### config.mk
export PLATFORM = asap7
export DESIGN_NAME = axi_txn_tracker
export DESIGN_NICKNAME = d
export VERILOG_FILES = /design/src/rtl/axi_txn_tracker.sv
export SDC_FILE = /design/constraint.sdc
export NUM_CORES = 1
export LEC_CHECK = 0
export BUFFER_PORTS_ARGS = -buffer_cell BUFx2_ASAP7_75t_R
export CORE_UTILIZATION = 40
export CORNER = BC
export DETAILED_ROUTE_END_ITERATION = 6
export HOLD_SLACK_MARGIN = 8.0
export PLACE_DENSITY = 0.63
export SLEW_MARGIN = 20
export SYNTH_ARGS = -nofsm -noshare
export SYNTH_HDL_FRONTEND = slang
export SYNTH_SLANG_ARGS = --single-unit
### constraint.sdc
# times in ps, capacitances in fF
create_clock -name clk_i -period 475 [get_ports clk_i]
set_input_delay 0 -clock clk_i [delete_from_list [all_inputs] [get_ports clk_i]]
set_output_delay 0 -clock clk_i [all_outputs]
set_load 0.5 [all_outputs]
### src/rtl/axi_txn_tracker.sv
// Tracks outstanding AXI transactions for one direction: keeps per-ID order, applies prescaled timeouts, reports latency.
// All outputs are registered with 1-cycle latency. req_ready_o drops while every entry is in use, and a freed entry is reusable the cycle after.
module axi_txn_tracker #(
    parameter int MaxTxns      = 8,
    parameter int IdWidth      = 4,
    parameter int CntWidth     = 10,
    parameter int PrescalerDiv = 4,
    parameter int IsRead       = 0
) (
    input  logic                          clk_i,
    input  logic                          rst_ni,
    input  logic                          flush_i,
    input  logic [CntWidth-1:0]           base_budget_i,
    input  logic                          req_valid_i,
    output logic                          req_ready_o,
    input  logic [IdWidth-1:0]            req_id_i,
    input  logic [7:0]                    req_len_i,
    input  logic                          rsp_valid_i,
    input  logic [IdWidth-1:0]            rsp_id_i,
    input  logic                          rsp_last_i,
    output logic                          done_o,
    output logic [IdWidth-1:0]            done_id_o,
    output logic [CntWidth-1:0]           latency_o,
    output logic                          timeout_o,
    output logic [IdWidth-1:0]            timeout_id_o,
    output logic                          unexpected_o,
    output logic [IdWidth-1:0]            unexpected_id_o,
    output logic [$clog2(MaxTxns+1)-1:0]  outstanding_o
);

    localparam int IdxW    = (MaxTxns > 1) ? $clog2(MaxTxns) : 1;
    localparam int OutW    = $clog2(MaxTxns + 1);
    localparam int PsW     = (PrescalerDiv > 1) ? $clog2(PrescalerDiv) : 1;
    localparam int PsShift = $clog2(PrescalerDiv);
    localparam int SumW    = CntWidth + 10;
    localparam logic [MaxTxns-1:0] OneHot0 = MaxTxns'(1);

    logic [MaxTxns-1:0]  r_valid;
    logic [IdWidth-1:0]  r_id     [MaxTxns];
    logic [CntWidth-1:0] r_budget [MaxTxns];
    logic [CntWidth-1:0] r_remain [MaxTxns];
    // r_older[k][j] set: entry j carries the same ID and was issued before k
    logic [MaxTxns-1:0]  r_older  [MaxTxns];
    logic [PsW-1:0]      r_presc;

    logic                r_done;
    logic [IdWidth-1:0]  r_done_id;
    logic [CntWidth-1:0] r_latency;
    logic                r_timeout;
    logic [IdWidth-1:0]  r_timeout_id;
    logic                r_unexp;
    logic [IdWidth-1:0]  r_unexp_id;
    logic [OutW-1:0]     r_outstanding;

    logic                w_tick;
    logic                w_alloc_found;
    logic [IdxW-1:0]     w_alloc_idx;
    logic                w_alloc;
    logic                w_match_found;
    logic [IdxW-1:0]     w_match_idx;
    logic                w_cmpl;
    logic                w_unexp;
    logic                w_to_found;
    logic [IdxW-1:0]     w_to_idx;
    logic [SumW-1:0]     w_len_term;
    logic [SumW-1:0]     w_sum;
    logic [CntWidth-1:0] w_budget;
    logic [MaxTxns-1:0]  w_free_mask;
    logic [MaxTxns-1:0]  w_valid_nxt;
    logic [MaxTxns-1:0]  w_older_nxt [MaxTxns];
    logic [OutW-1:0]     w_count;

    assign w_tick = (r_presc == PsW'(PrescalerDiv - 1));

    always_comb begin
        w_alloc_found = 1'b0;
        w_alloc_idx   = '0;
        for (int k = 0; k < MaxTxns; k++) begin
            if (!r_valid[k] && !w_alloc_found) begin
                w_alloc_found = 1'b1;
                w_alloc_idx   = IdxW'(k);
            end
        end
    end

    assign req_ready_o = w_alloc_found;
    assign w_alloc     = req_valid_i && w_alloc_found;

    always_comb begin
        w_match_found = 1'b0;
        w_match_idx   = '0;
        for (int k = 0; k < MaxTxns; k++) begin
            if (r_valid[k] && (r_id[k] == rsp_id_i) && ((r_older[k] & r_valid) == '0)
                && !w_match_found) begin
                w_match_found = 1'b1;
                w_match_idx   = IdxW'(k);
            end
        end
    end

    assign w_cmpl  = rsp_valid_i && w_match_found && ((IsRead == 0) || rsp_last_i);
    assign w_unexp = rsp_valid_i && !w_match_found;

    // A completing entry is never reported as timed out in the same cycle
    always_comb begin
        w_to_found = 1'b0;
        w_to_idx   = '0;
        for (int k = 0; k < MaxTxns; k++) begin
            if (r_valid[k] && (r_remain[k] == '0) && !(w_cmpl && (w_match_idx == IdxW'(k)))
                && !w_to_found) begin
                w_to_found = 1'b1;
                w_to_idx   = IdxW'(k);
            end
        end
    end

    always_comb begin
        w_len_term = (SumW'(req_len_i) + SumW'(1)) >> PsShift;
        w_sum      = SumW'(base_budget_i) + w_len_term + SumW'(1);
        w_budget   = (w_sum[SumW-1:CntWidth] != '0) ? '1 : w_sum[CntWidth-1:0];
    end

    always_comb begin
        w_free_mask = '0;
        if (w_cmpl) begin
            w_free_mask = w_free_mask | (OneHot0 << w_match_idx);
        end
        if (w_to_found) begin
            w_free_mask = w_free_mask | (OneHot0 << w_to_idx);
        end
        w_valid_nxt = r_valid & ~w_free_mask;
        if (w_alloc) begin
            w_valid_nxt = w_valid_nxt | (OneHot0 << w_alloc_idx);
        end
    end

    // Freed columns are cleared after the new row is built so no stale dependency survives
    always_comb begin
        for (int k = 0; k < MaxTxns; k++) begin
            w_older_nxt[k] = r_older[k];
            if (w_alloc && (IdxW'(k) == w_alloc_idx)) begin
                for (int j = 0; j < MaxTxns; j++) begin
                    w_older_nxt[k][j] = r_valid[j] && (r_id[j] == req_id_i);
                end
            end
            w_older_nxt[k] = w_older_nxt[k] & ~w_free_mask;
        end
    end

    always_comb begin
        w_count = '0;
        for (int k = 0; k < MaxTxns; k++) begin
            w_count = w_count + OutW'(w_valid_nxt[k]);
        end
    end

    always_ff @(posedge clk_i or negedge rst_ni) begin
        if (!rst_ni) begin
            r_valid       <= '0;
            r_presc       <= '0;
            r_done        <= 1'b0;
            r_done_id     <= '0;
            r_latency     <= '0;
            r_timeout     <= 1'b0;
            r_timeout_id  <= '0;
            r_unexp       <= 1'b0;
            r_unexp_id    <= '0;
            r_outstanding <= '0;
            for (int k = 0; k < MaxTxns; k++) begin
                r_id[k]     <= '0;
                r_budget[k] <= '0;
                r_remain[k] <= '0;
                r_older[k]  <= '0;
            end
        end else if (flush_i) begin
            r_valid       <= '0;
            r_presc       <= '0;
            r_done        <= 1'b0;
            r_done_id     <= '0;
            r_latency     <= '0;
            r_timeout     <= 1'b0;
            r_timeout_id  <= '0;
            r_unexp       <= 1'b0;
            r_unexp_id    <= '0;
            r_outstanding <= '0;
            for (int k = 0; k < MaxTxns; k++) begin
                r_older[k] <= '0;
            end
        end else begin
            r_presc <= w_tick ? '0 : r_presc + PsW'(1);
            for (int k = 0; k < MaxTxns; k++) begin
                r_older[k] <= w_older_nxt[k];
                if (w_tick && r_valid[k] && (r_remain[k] != '0)) begin
                    r_remain[k] <= r_remain[k] - CntWidth'(1);
                end
            end
            if (w_alloc) begin
                r_id[w_alloc_idx]     <= req_id_i;
                r_budget[w_alloc_idx] <= w_budget;
                r_remain[w_alloc_idx] <= w_budget;
            end
            r_valid       <= w_valid_nxt;
            r_outstanding <= w_count;

            r_done <= w_cmpl;
            if (w_cmpl) begin
                r_done_id <= r_id[w_match_idx];
                r_latency <= r_budget[w_match_idx] - r_remain[w_match_idx];
            end
            r_timeout <= w_to_found;
            if (w_to_found) begin
                r_timeout_id <= r_id[w_to_idx];
            end
            r_unexp <= w_unexp;
            if (w_unexp) begin
                r_unexp_id <= rsp_id_i;
            end
        end
    end

    assign done_o          = r_done;
    assign done_id_o       = r_done_id;
    assign latency_o       = r_latency;
    assign timeout_o       = r_timeout;
    assign timeout_id_o    = r_timeout_id;
    assign unexpected_o    = r_unexp;
    assign unexpected_id_o = r_unexp_id;
    assign outstanding_o   = r_outstanding;

endmodule

==> metrics.cfg, run 1 <==
[run_status]
status = finished with violations
violations = negative setup slack

[clock_network]
htree_levels = 1
clock_path_buffers = 3
cts.sinks = 295
clk_pin_slew_ps = 18
worstSkewPairLatency_ps = 71
cts_tree = done
cts_made_buffers = 18
cts_root_buf = BUFx8

[layout]
n_antenna_cell = 0
drive_above_1_share_pct = 38.1
fillers = 3440
num-nets-final = 2551
postLayoutCoreUtil_pct = 47.5
area_growth_pct = 17.2

[min_path]
hold_path.class = primary input to flip-flop
min_delay_path_depth = 5

[synthesis]
post-synth-top-count-cell = DFFASRHQNx1
synth.distinct_cells = 48
synth-seq-cells = 295
netlist_area_um2 = 280
yosysTopAreaCell = DFFASRHQNx1
synth_area_leaders = DFFASRHQNx1 40%, OA21x2 6.0%, NAND2x1 6.0%
async_reset_ff_share_pct = 100
synth.avg_cell_area_um2 = 0.142
yosysWarnings = 1
yosysSeqAreaShare_pct = 39.9
netlist_top_cells_count = 295 x DFFASRHQNx1, 192 x NAND2x1, 165 x OA21x2
postSynthCellCount = 1970
synth_top_area_share_pct = 39.9
ys.flop_type = DFFASRHQNx1

[sta]
maxSlewHeadroom_pct = 14.6
rsz0062_at_grt = true
setup_viol = 8
final_hold_viol_count = 0
worst_slack_ps = -35.6
fin_crit_ps = 511
fin_worst_skew_ps = 8.92
fin_crit_sh_pct = 107
slew_violations = 0
clock.fmax_mhz = 1960
tightest_slew_ps = 273

[setup_path]
start_kind = flip-flop
cp.required_ps = 530
path_cells = BUFx6f -> OAI22x1 -> OR4x1 -> OR3x1 -> OA211x2 -> OAI21x1 -> BUFx3 -> NAND2x2 -> OA22x2 -> OA21x2 -> OA211x2 -> OA21x2 -> FAx1 -> INVx1 -> FAx1 -> INVx1 -> FAx1 -> AOI221x1 -> OR3x1 -> OA211x2 -> XNOR2x1 -> AO21x1
cp.arrival_ps = 565
end_kind = flip-flop
worstRegToRegCells = 22
path_max_fanout = 6
path_buf_inv = 4
crit_type = flip-flop to flip-flop
critPathMaxStageDelay_ps = 54
cpMaxStageDelayCell = DFFASRHQNx1
cp.depth = 22
crit_family = compound AO/OA/AOI/OAI gates

[routing]
wl_per_cell_um = 2.95
vias = 22518
vias_per_cell = 8.15
wl_um = 8140
drt_pre_antenna_iters = 4
drc = 0
first_iter_violations = 552
ant_nets = 0

[floorplanning]
die-width_um = 28.5
initial_core_util_pct = 40.5
coreArea_um2 = 692
io_pins = 62
core.rowCount = 97
dieHeight_um = 28.5
dieArea_um2 = 811

[place]
hpwl_um = 5670
dp_slack_ps = -42.1
place_congestion = 0.624
portBuffers = 60

[pwr]
ir_worst_vdd_uv = 6250
p_leak_uw = 0.203
power_density_nw_per_um2 = 7510
finalPower_uw = 2470

[global_route]
globalRouteOverflowTotal = 0
grt_start_max_net_pins = 97
grtUsageTotal_pct = 11.8
grt_pass1_wl_um = 11700
grt_pass1_vias = 19345

[flow_run]
cap_viol_max_count = 0

registers in the layout (all words and copies together), names as in the netlist:
signal	count
unexpected_o	1
r_id	32
timeout_id_o	4
outstanding_o	4
r_presc	2
latency_o	10
done_o	1
r_older	64
r_remain	80
r_valid	8
timeout_o	1
unexpected_id_o	4
r_budget	80
done_id_o	4
report_power, final:
| group | internal, uW | switching [uW] |
|---|---|---|
| Sequential | 847 | 82.4 |
| Clock | 383 | 368 |
| Combinational | 411 | 375 |
path summary, 6_finish.rpt:
kind                                                from                  endpoint  slack (ps)
worst max-delay path                r_valid[7]$_DFF_PN0_  latency_o[8]$_DFFE_PN0P_         -36
worst min-delay path                    base_budget_i[9]  r_remain[21]$_DFFE_PN0N_          11
worst max register to register      r_valid[7]$_DFF_PN0_  latency_o[8]$_DFFE_PN0P_         -36
worst min register to register  r_budget[78]$_DFFE_PN0P_  r_budget[78]$_DFFE_PN0P_          39
max in group asynchronous                         rst_ni  r_budget[72]$_DFFE_PN0P_         351
min in group asynchronous                         rst_ni  r_budget[75]$_DFFE_PN0P_          16
cells in the final DEF, fill, tap and decap left out, types with 6 or more instances in the layout:
cell	synthesis	final
AOI211x1	9	9
OA21x2	165	165
INVx1	116	114
XNOR2x2	55	55
OR4x1	17	17
BUFx16f	0	18
OA211x2	85	85
OR5x1	7	7
AND3x1	81	81
BUFx8	0	6
AND4x1	35	33
OR3x1	90	90
DFFASRHQNx1	295	295
OAI22x1	30	30
TIEHIx1	1	295
AOI21x1	44	44
AND2x2	76	76
OR2x2	49	49
FAx1	10	10
AO32x1	22	22
BUFx2	119	140
AO22x1	8	8
AND4x2	4	6
XOR2x2	55	55
AO221x1	11	11
OA22x2	45	45
AOI22x1	9	9
NAND2x1	192	189
OAI21x1	24	24
BUFx3	11	211
AO21x1	141	140
NOR2x1	86	84
BUFx6f	6	15
AND5x1	27	27
logic make-up after synthesis:
kind of cell / count (synthesis) / share of synthesized area (%)
other: 1 / 0.0156
buffers and inverters: 260 / 5.87
AOI/OAI and AO/OA: 605 / 24.3
adders and majority gates: 13 / 0.869
DFF: 295 / 39.9
xor gates and xnor gates: 119 / 6.85
and+or+nand+nor: 677 / 22.2
tightest hold or removal path, cell delays in order:
cell	delay (ps)
BUFx2	11
BUFx2	14
AO21x1	44
AOI21x1	19
OAI22x1	7
routing by layer:
layer / GRT usage [%] / wire length, um / part of all wire (%)
M6: 0 / 0 / 0
M7: 0 / 0 / 0
M2: 27.6 / 2800 / 34
M3: 25.5 / 4200 / 52
M5: 1.91 / 204 / 2.5
M4: 2.08 / 931 / 11
per-stage QoR:
step | TNS [ps] | hold slack [ps] | instances | area [um2]
floorplan | -172 | -16.9 | 2264 | 294
global placement | -198 | 10.4 | 2638 | 313
detailed placement | -229 | 11.5 | 2638 | 313
CTS | -155 | 8.16 | 2755 | 327
global route | -285 | 11.7 | 2763 | 329
finish | -178 | 10.5 | 2763 | 329
cell type report:
cell class / count / area (um2) / share of cell area [%]
multi-input combinational: 1415 / 153 / 46.4
sequential: 295 / 112 / 34.0
timing repair buffer: 367 / 31.5 / 9.58
tie: 295 / 12.9 / 3.93
tap: 243 / 7.09 / 2.16
clock buffer: 24 / 6.33 / 1.93
inverter: 117 / 5.16 / 1.57
clock inverter: 7 / 1.17 / 0.355
repair_timing:
action | CTS | global route
cloned | 1 | 0
hold endpoints to repair | 300 | 16
pin swaps | 26 | 9
setup buffers | 9 | 3
endpoints found under the setup margin | 9 | 9
resized for setup | 5 | 1
hold buffers | 76 | 3
Note: power is estimated with default switching activity, not from simulation.
==> inputs of run 2 (changes only) <==
- ABC_CLOCK_PERIOD_IN_PS: default -> 475
- REMOVE_ABC_BUFFERS: default -> 1
==> run 2 against run 1 <==
Compared with the run above:
- the run still ends with negative setup slack unresolved
- sequential share of layout area up 0.20 points
- critical path depth is the same
- clock power rose by 0.7%
- sequential power rose by 0.4%
- clock-buffer cell count is 1 higher
- largest cell class unchanged
- largest power group unchanged
==> metrics.cfg, run 2 (synthesis gave the netlist of run 1 again) <==
[run_status]
status = finished with violations
violations = negative setup slack

[layout]
drive_above_1_share_pct = 37.4
num-nets-final = 2529
n_antenna_cell = 0
final_cell_area_um2 = 327
top_regs = r_budget (80), r_remain (80), r_older (64)
final_cell_mix = 295 x DFFASRHQNx1, 295 x TIEHIx1, 202 x BUFx3
postLayoutCoreUtil_pct = 47.2
area_growth_pct = 16.5

[sta]
maxSlewHeadroom_pct = 41.9
fin_worst_skew_ps = 7.94
fin_crit_sh_pct = 106
worst_slack_ps = -30.2
rsz0062_at_grt = true
tightest_slew_ps = 186
clock.fmax_mhz = 1980
final_hold_viol_count = 0
slew_violations = 0
fin_crit_ps = 505
setup_viol = 9

[setup_path]
critPathMaxStageDelay_ps = 44
end_kind = flip-flop
path_buf_inv = 5
endpoint = latency_o[8]$_DFFE_PN0P_
path_max_fanout = 11
path_cells = BUFx6f -> OA22x2 -> AND5x1 -> NAND3x1 -> OA211x2 -> OR2x2 -> NAND2x1 -> BUFx3 -> BUFx6f -> OA21x2 -> OA211x2 -> NOR2x1 -> FAx1 -> INVx1 -> FAx1 -> INVx1 -> FAx1 -> AOI221x1 -> OR3x1 -> OA211x2 -> XNOR2x1 -> AO21x1
worstRegToRegCells = 22
reg2reg_to = latency_o[8]$_DFFE_PN0P_
crit_family = compound AO/OA/AOI/OAI gates
start_kind = flip-flop
crit_type = flip-flop to flip-flop
startpoint = r_valid[4]$_DFF_PN0_
cpMaxStageDelayCell = DFFASRHQNx1
cp.arrival_ps = 556
r2r_slack_ps = -30
reg2reg_from = r_valid[4]$_DFF_PN0_
cp.depth = 22
cp.required_ps = 525

[routing]
ant_nets = 0
wl_m3_um = 4170
vias_per_cell = 8.23
drc = 0
wl_m4_um = 893
wl_um = 8140
wl_m2_um = 2880
first_iter_violations = 707
vias = 22555
wl_per_cell_um = 2.97
drt_pre_antenna_iters = 4

[clock_network]
clk_pin_slew_ps = 18
cts_made_buffers = 18
worstSkewPairLatency_ps = 70
clock_path_buffers = 3
cts_root_buf = BUFx8
cts_tree = done
htree_levels = 1
cts.sinks = 295

[global_route]
grtUsageTotal_pct = 11.8
globalRouteOverflowTotal = 0
grt_pass1_wl_um = 11800
grt_start_max_net_pins = 72
grt_pass1_vias = 19560

[floorplanning]
io_pins = 62
dieArea_um2 = 811
initial_core_util_pct = 40.5
dieHeight_um = 28.5
coreArea_um2 = 692
core.rowCount = 97
die-width_um = 28.5

[place]
dp_slack_ps = -27.6
place_area_um2 = 312
portBuffers = 60
place_congestion = 0.618
hpwl_um = 5680

[pwr]
power_density_nw_per_um2 = 7510
intPower_uw = 1650
ir_worst_vdd_uv = 5030
combPwrFrac_pct = 31.1
seqPwrFrac_pct = 38.1
clkPwrFrac_pct = 30.8
switchingPower_uw = 806
switching_share_pct = 32.8
p_leak_uw = 0.202

[min_path]
hold_path.class = primary input to flip-flop

[flow_run]
cap_viol_max_count = 0

[run 2: through the flow]
step | instances | total power, uW | hold slack, ps | setup TNS (ps)
floorplan | 2121 | 1490 | -16.9 | -1316
global placement | 2623 | 1680 | 7.45 | -95.8
detailed placement | 2623 | 1680 | 9.34 | -122
CTS | 2732 | 2450 | 8.56 | -116
global route | 2740 | 2520 | 10.2 | -223
finish | 2740 | 2450 | 11.5 | -144
[run 2: worst reg2reg max path: cells and delay by family (launching register included)]
kind	cells	stage delay (ps)
AOI/OAI and AO/OA	7	151
and+or+nand+nor	6	119
buffers and inverters	5	91
adders and majority gates	3	71
DFF	1	44
xor gates and xnor gates	1	9
[run 2: how the worst min path moves through the flow]
stage	from	end	cells after the start	slack (ps)
3_3_place_gp	rst_ni	r_id[28]$_DFFE_PN0P_	1	7
5_1_grt	req_len_i[5]	r_remain[3]$_DFFE_PN0N_	6	10
6_report	base_budget_i[0]	r_budget[0]$_DFFE_PN0P_	5	11
4_1_cts	base_budget_i[0]	r_budget[10]$_DFFE_PN0P_	5	9
2_1_floorplan	rst_ni	done_id_o[0]$_DFFE_PN0P_	0	-17
3_5_place_dp	rst_ni	timeout_o$_DFF_PN0_	1	9
[run 2: final cells by class]
type	instances	area, um2
clock buffers	25	6.68
clock inverters	5	0.714
fillers	3469	365
inverters	117	5.15
multi-input cells	1414	152
flip-flops and latches	295	112
well taps	243	7.09
tie cells	295	12.9
repair buffers	346	29.9
[run 2: routing by layer]
metal	global-route usage (%)	vias to the layer above	share of wire, %
M2	28.0	13032	35
M3	25.4	1723	51
M4	2.14	149	11
M6	0	2	0
M1	-	7645	-
M5	1.80	4	2.3
M7	0.0347	-	0.025
[run 2: timing repair]
| action | in CTS | in global routing |
|---|---|---|
| hold buffers | 63 | 3 |
| endpoints found under the setup margin | 8 | 9 |
| setup buffers | 15 | 3 |
| hold endpoints to repair | 329 | 14 |
| gates resized for setup | 8 | 1 |
| pin swaps | 26 | 13 |
| cloned | 1 | 0 |
[run 2: power by group through the flow]
| stage | clock network, uW | registers, uW | logic, uW |
|---|---|---|---|
| after floorplan | 0 | 965 | 525 |
| after global placement | 0 | 950 | 726 |
| after global routing | 786 | 939 | 791 |
| after detailed placement | 0 | 951 | 731 |
| after CTS | 761 | 935 | 756 |
| final | 756 | 934 | 764 |
==> inputs of run 3 (changes only) <==
- SKIP_CTS_REPAIR_TIMING: default -> 1
- SLEW_MARGIN: 20 -> 0
==> run 3 against run 2 <==
Compared with the run above:
- the flow still finishes with violations (negative setup slack)
- largest power group unchanged
- worst hold slack lost 4.7 ps
- first-iteration DRC count shrank 2.5%
- core utilization shrank 0.12 points
- highest routed layer is now M6
- non-clock buffer count shrank 8
- fmax shrank 1.5%
==> metrics.cfg, run 3 (synthesis gave the netlist of run 1 again) <==
[routing]
drc = 0
wl_um = 8120
wl_per_cell_um = 2.97
vias = 22488
drt_pre_antenna_iters = 4
first_iter_violations = 689
ant_nets = 0
vias_per_cell = 8.23

[setup_path]
critPathMaxStageDelay_ps = 51
cp.required_ps = 526
end_kind = flip-flop
path_cells = BUFx6f -> OR2x2 -> AND4x1 -> NAND3x1 -> OA211x2 -> BUFx6f -> NOR2x2 -> NAND2x2 -> BUFx6f -> OA22x2 -> OA21x2 -> OA211x2 -> OA21x2 -> FAx1 -> INVx1 -> FAx1 -> INVx1 -> FAx1 -> AOI221x1 -> OR3x1 -> OA211x2 -> XNOR2x1 -> AO21x1
cpMaxStageDelayCell = DFFASRHQNx1
crit_family = compound AO/OA/AOI/OAI gates
reg2reg_from = r_valid[4]$_DFF_PN0_
crit_type = flip-flop to flip-flop
reg2reg_to = latency_o[8]$_DFFE_PN0P_
start_kind = flip-flop
path_max_fanout = 6
worstRegToRegCells = 23
path_buf_inv = 5
cp.arrival_ps = 564
r2r_slack_ps = -38

[layout]
drive_above_1_share_pct = 37.3
num-nets-final = 2521
top_regs = r_budget (80), r_remain (80), r_older (64)
area_growth_pct = 16.2
final_cell_mix = 295 x DFFASRHQNx1, 295 x TIEHIx1, 197 x BUFx3
n_antenna_cell = 0

[clock_network]
cts_made_buffers = 18
cts_tree = done
htree_levels = 1
clock_path_buffers = 3
clk_pin_slew_ps = 17
worstSkewPairLatency_ps = 70
cts_root_buf = BUFx8
cts.sinks = 295

[pwr]
p_leak_uw = 0.202
power_density_nw_per_um2 = 7520
ir_worst_vdd_uv = 5070

[sta]
setup_viol = 9
setup_tns_ps = -197
final_hold_viol_count = 0
clock.fmax_mhz = 1950
fin_worst_skew_ps = 7.22
worst_slack_ps = -38.1
maxSlewHeadroom_pct = 42.9
tightest_slew_ps = 183
rsz0062_at_grt = true
fin_crit_ps = 513
holdWs_ps = 6.81
fin_crit_sh_pct = 108
slew_violations = 0

[floorplanning]
initial_core_util_pct = 40.5
dieArea_um2 = 811
io_pins = 62
core.rowCount = 97
die-width_um = 28.5
coreArea_um2 = 692
dieHeight_um = 28.5

[place]
hpwl_um = 5680
portBuffers = 60
place_congestion = 0.618

[global_route]
grt_pass1_vias = 19042
globalRouteOverflowTotal = 0
grtUsageTotal_pct = 11.5
grt_pass1_wl_um = 11500
grt_start_max_net_pins = 72

[run_status]
violations = negative setup slack
status = finished with violations

[min_path]
hold_path.class = primary input to asynchronous set/reset pin

[flow_run]
cap_viol_max_count = 0

-- run 3: changes by cell type in the layout (fill, tap and decap cells not counted), sizes merged --
cell | previous run | this run
BUF | 371 | 363
-- run 3: area by class of cell --
cell class | count | area [um2]
inverter | 117 | 5.18
clock buffer | 25 | 6.68
tie | 295 | 12.9
clock inverter | 5 | 0.714
tap | 243 | 7.09
multi-input combinational | 1414 | 152
timing repair buffer | 338 | 29.0
fill | 3495 | 366
sequential | 295 | 112
-- run 3: worst reg2reg max path, stage by stage, from the launching register on --
cell and delay (ps):
DFFASRHQNx1 51, BUFx6f 19, OR2x2 17, AND4x1 30, NAND3x1 17, OA211x2 37
BUFx6f 16, NOR2x2 10, NAND2x2 10, BUFx6f 16, OA22x2 21, OA21x2 12
OA211x2 26, OA21x2 20, FAx1 16, INVx1 13, FAx1 27, INVx1 17
FAx1 25, AOI221x1 22, OR3x1 23, OA211x2 27, XNOR2x1 9, AO21x1 14
-- run 3: how the worst max path moves through the flow --
stage	startpoint	endpoint	slack, ps	depth (start not counted)
floorplan	r_valid[0]$_DFF_PN0_	latency_o[8]$_DFFE_PN0P_	-135	21
detailed placement	r_valid[7]$_DFF_PN0_	latency_o[8]$_DFFE_PN0P_	-28	22
global route	r_valid[4]$_DFF_PN0_	outstanding_o[1]$_DFF_PN0_	-50	20
CTS	r_valid[7]$_DFF_PN0_	latency_o[8]$_DFFE_PN0P_	-34	22
finish	r_valid[4]$_DFF_PN0_	latency_o[8]$_DFFE_PN0P_	-38	23
global placement	r_valid[7]$_DFF_PN0_	outstanding_o[1]$_DFF_PN0_	-23	18
-- run 3: metrics by stage --
stage	total power, uW	worst slack (ps)	cells	utilization [%]	cell area (um2)
after floorplan	1490	-135	2121	-	282
final	2450	-38.1	2732	47.1	326
after detailed placement	1680	-27.6	2623	45.1	312
after CTS	2430	-34.3	2653	46.1	319
after global routing	2510	-50.5	2732	47.1	326
after global placement	1680	-23.2	2623	45.1	312
-- run 3: report_power, final --
part / leakage [uW] / switching, uW / internal [uW]
registers: 0.0342 / 86.5 / 848
logic: 0.160 / 363 / 396
clock network: 0.00699 / 356 / 401
-- run 3: layer usage --
layer  global-route usage (%)  wire length (um)  vias up
M1                          -                 -     7629
M2                       27.4              2890    13001
M3                       24.5              4160     1707
M4                       1.90               883      149
M5                       1.89               194        2
M6                          0                 1        0
M7                          0                 0        -
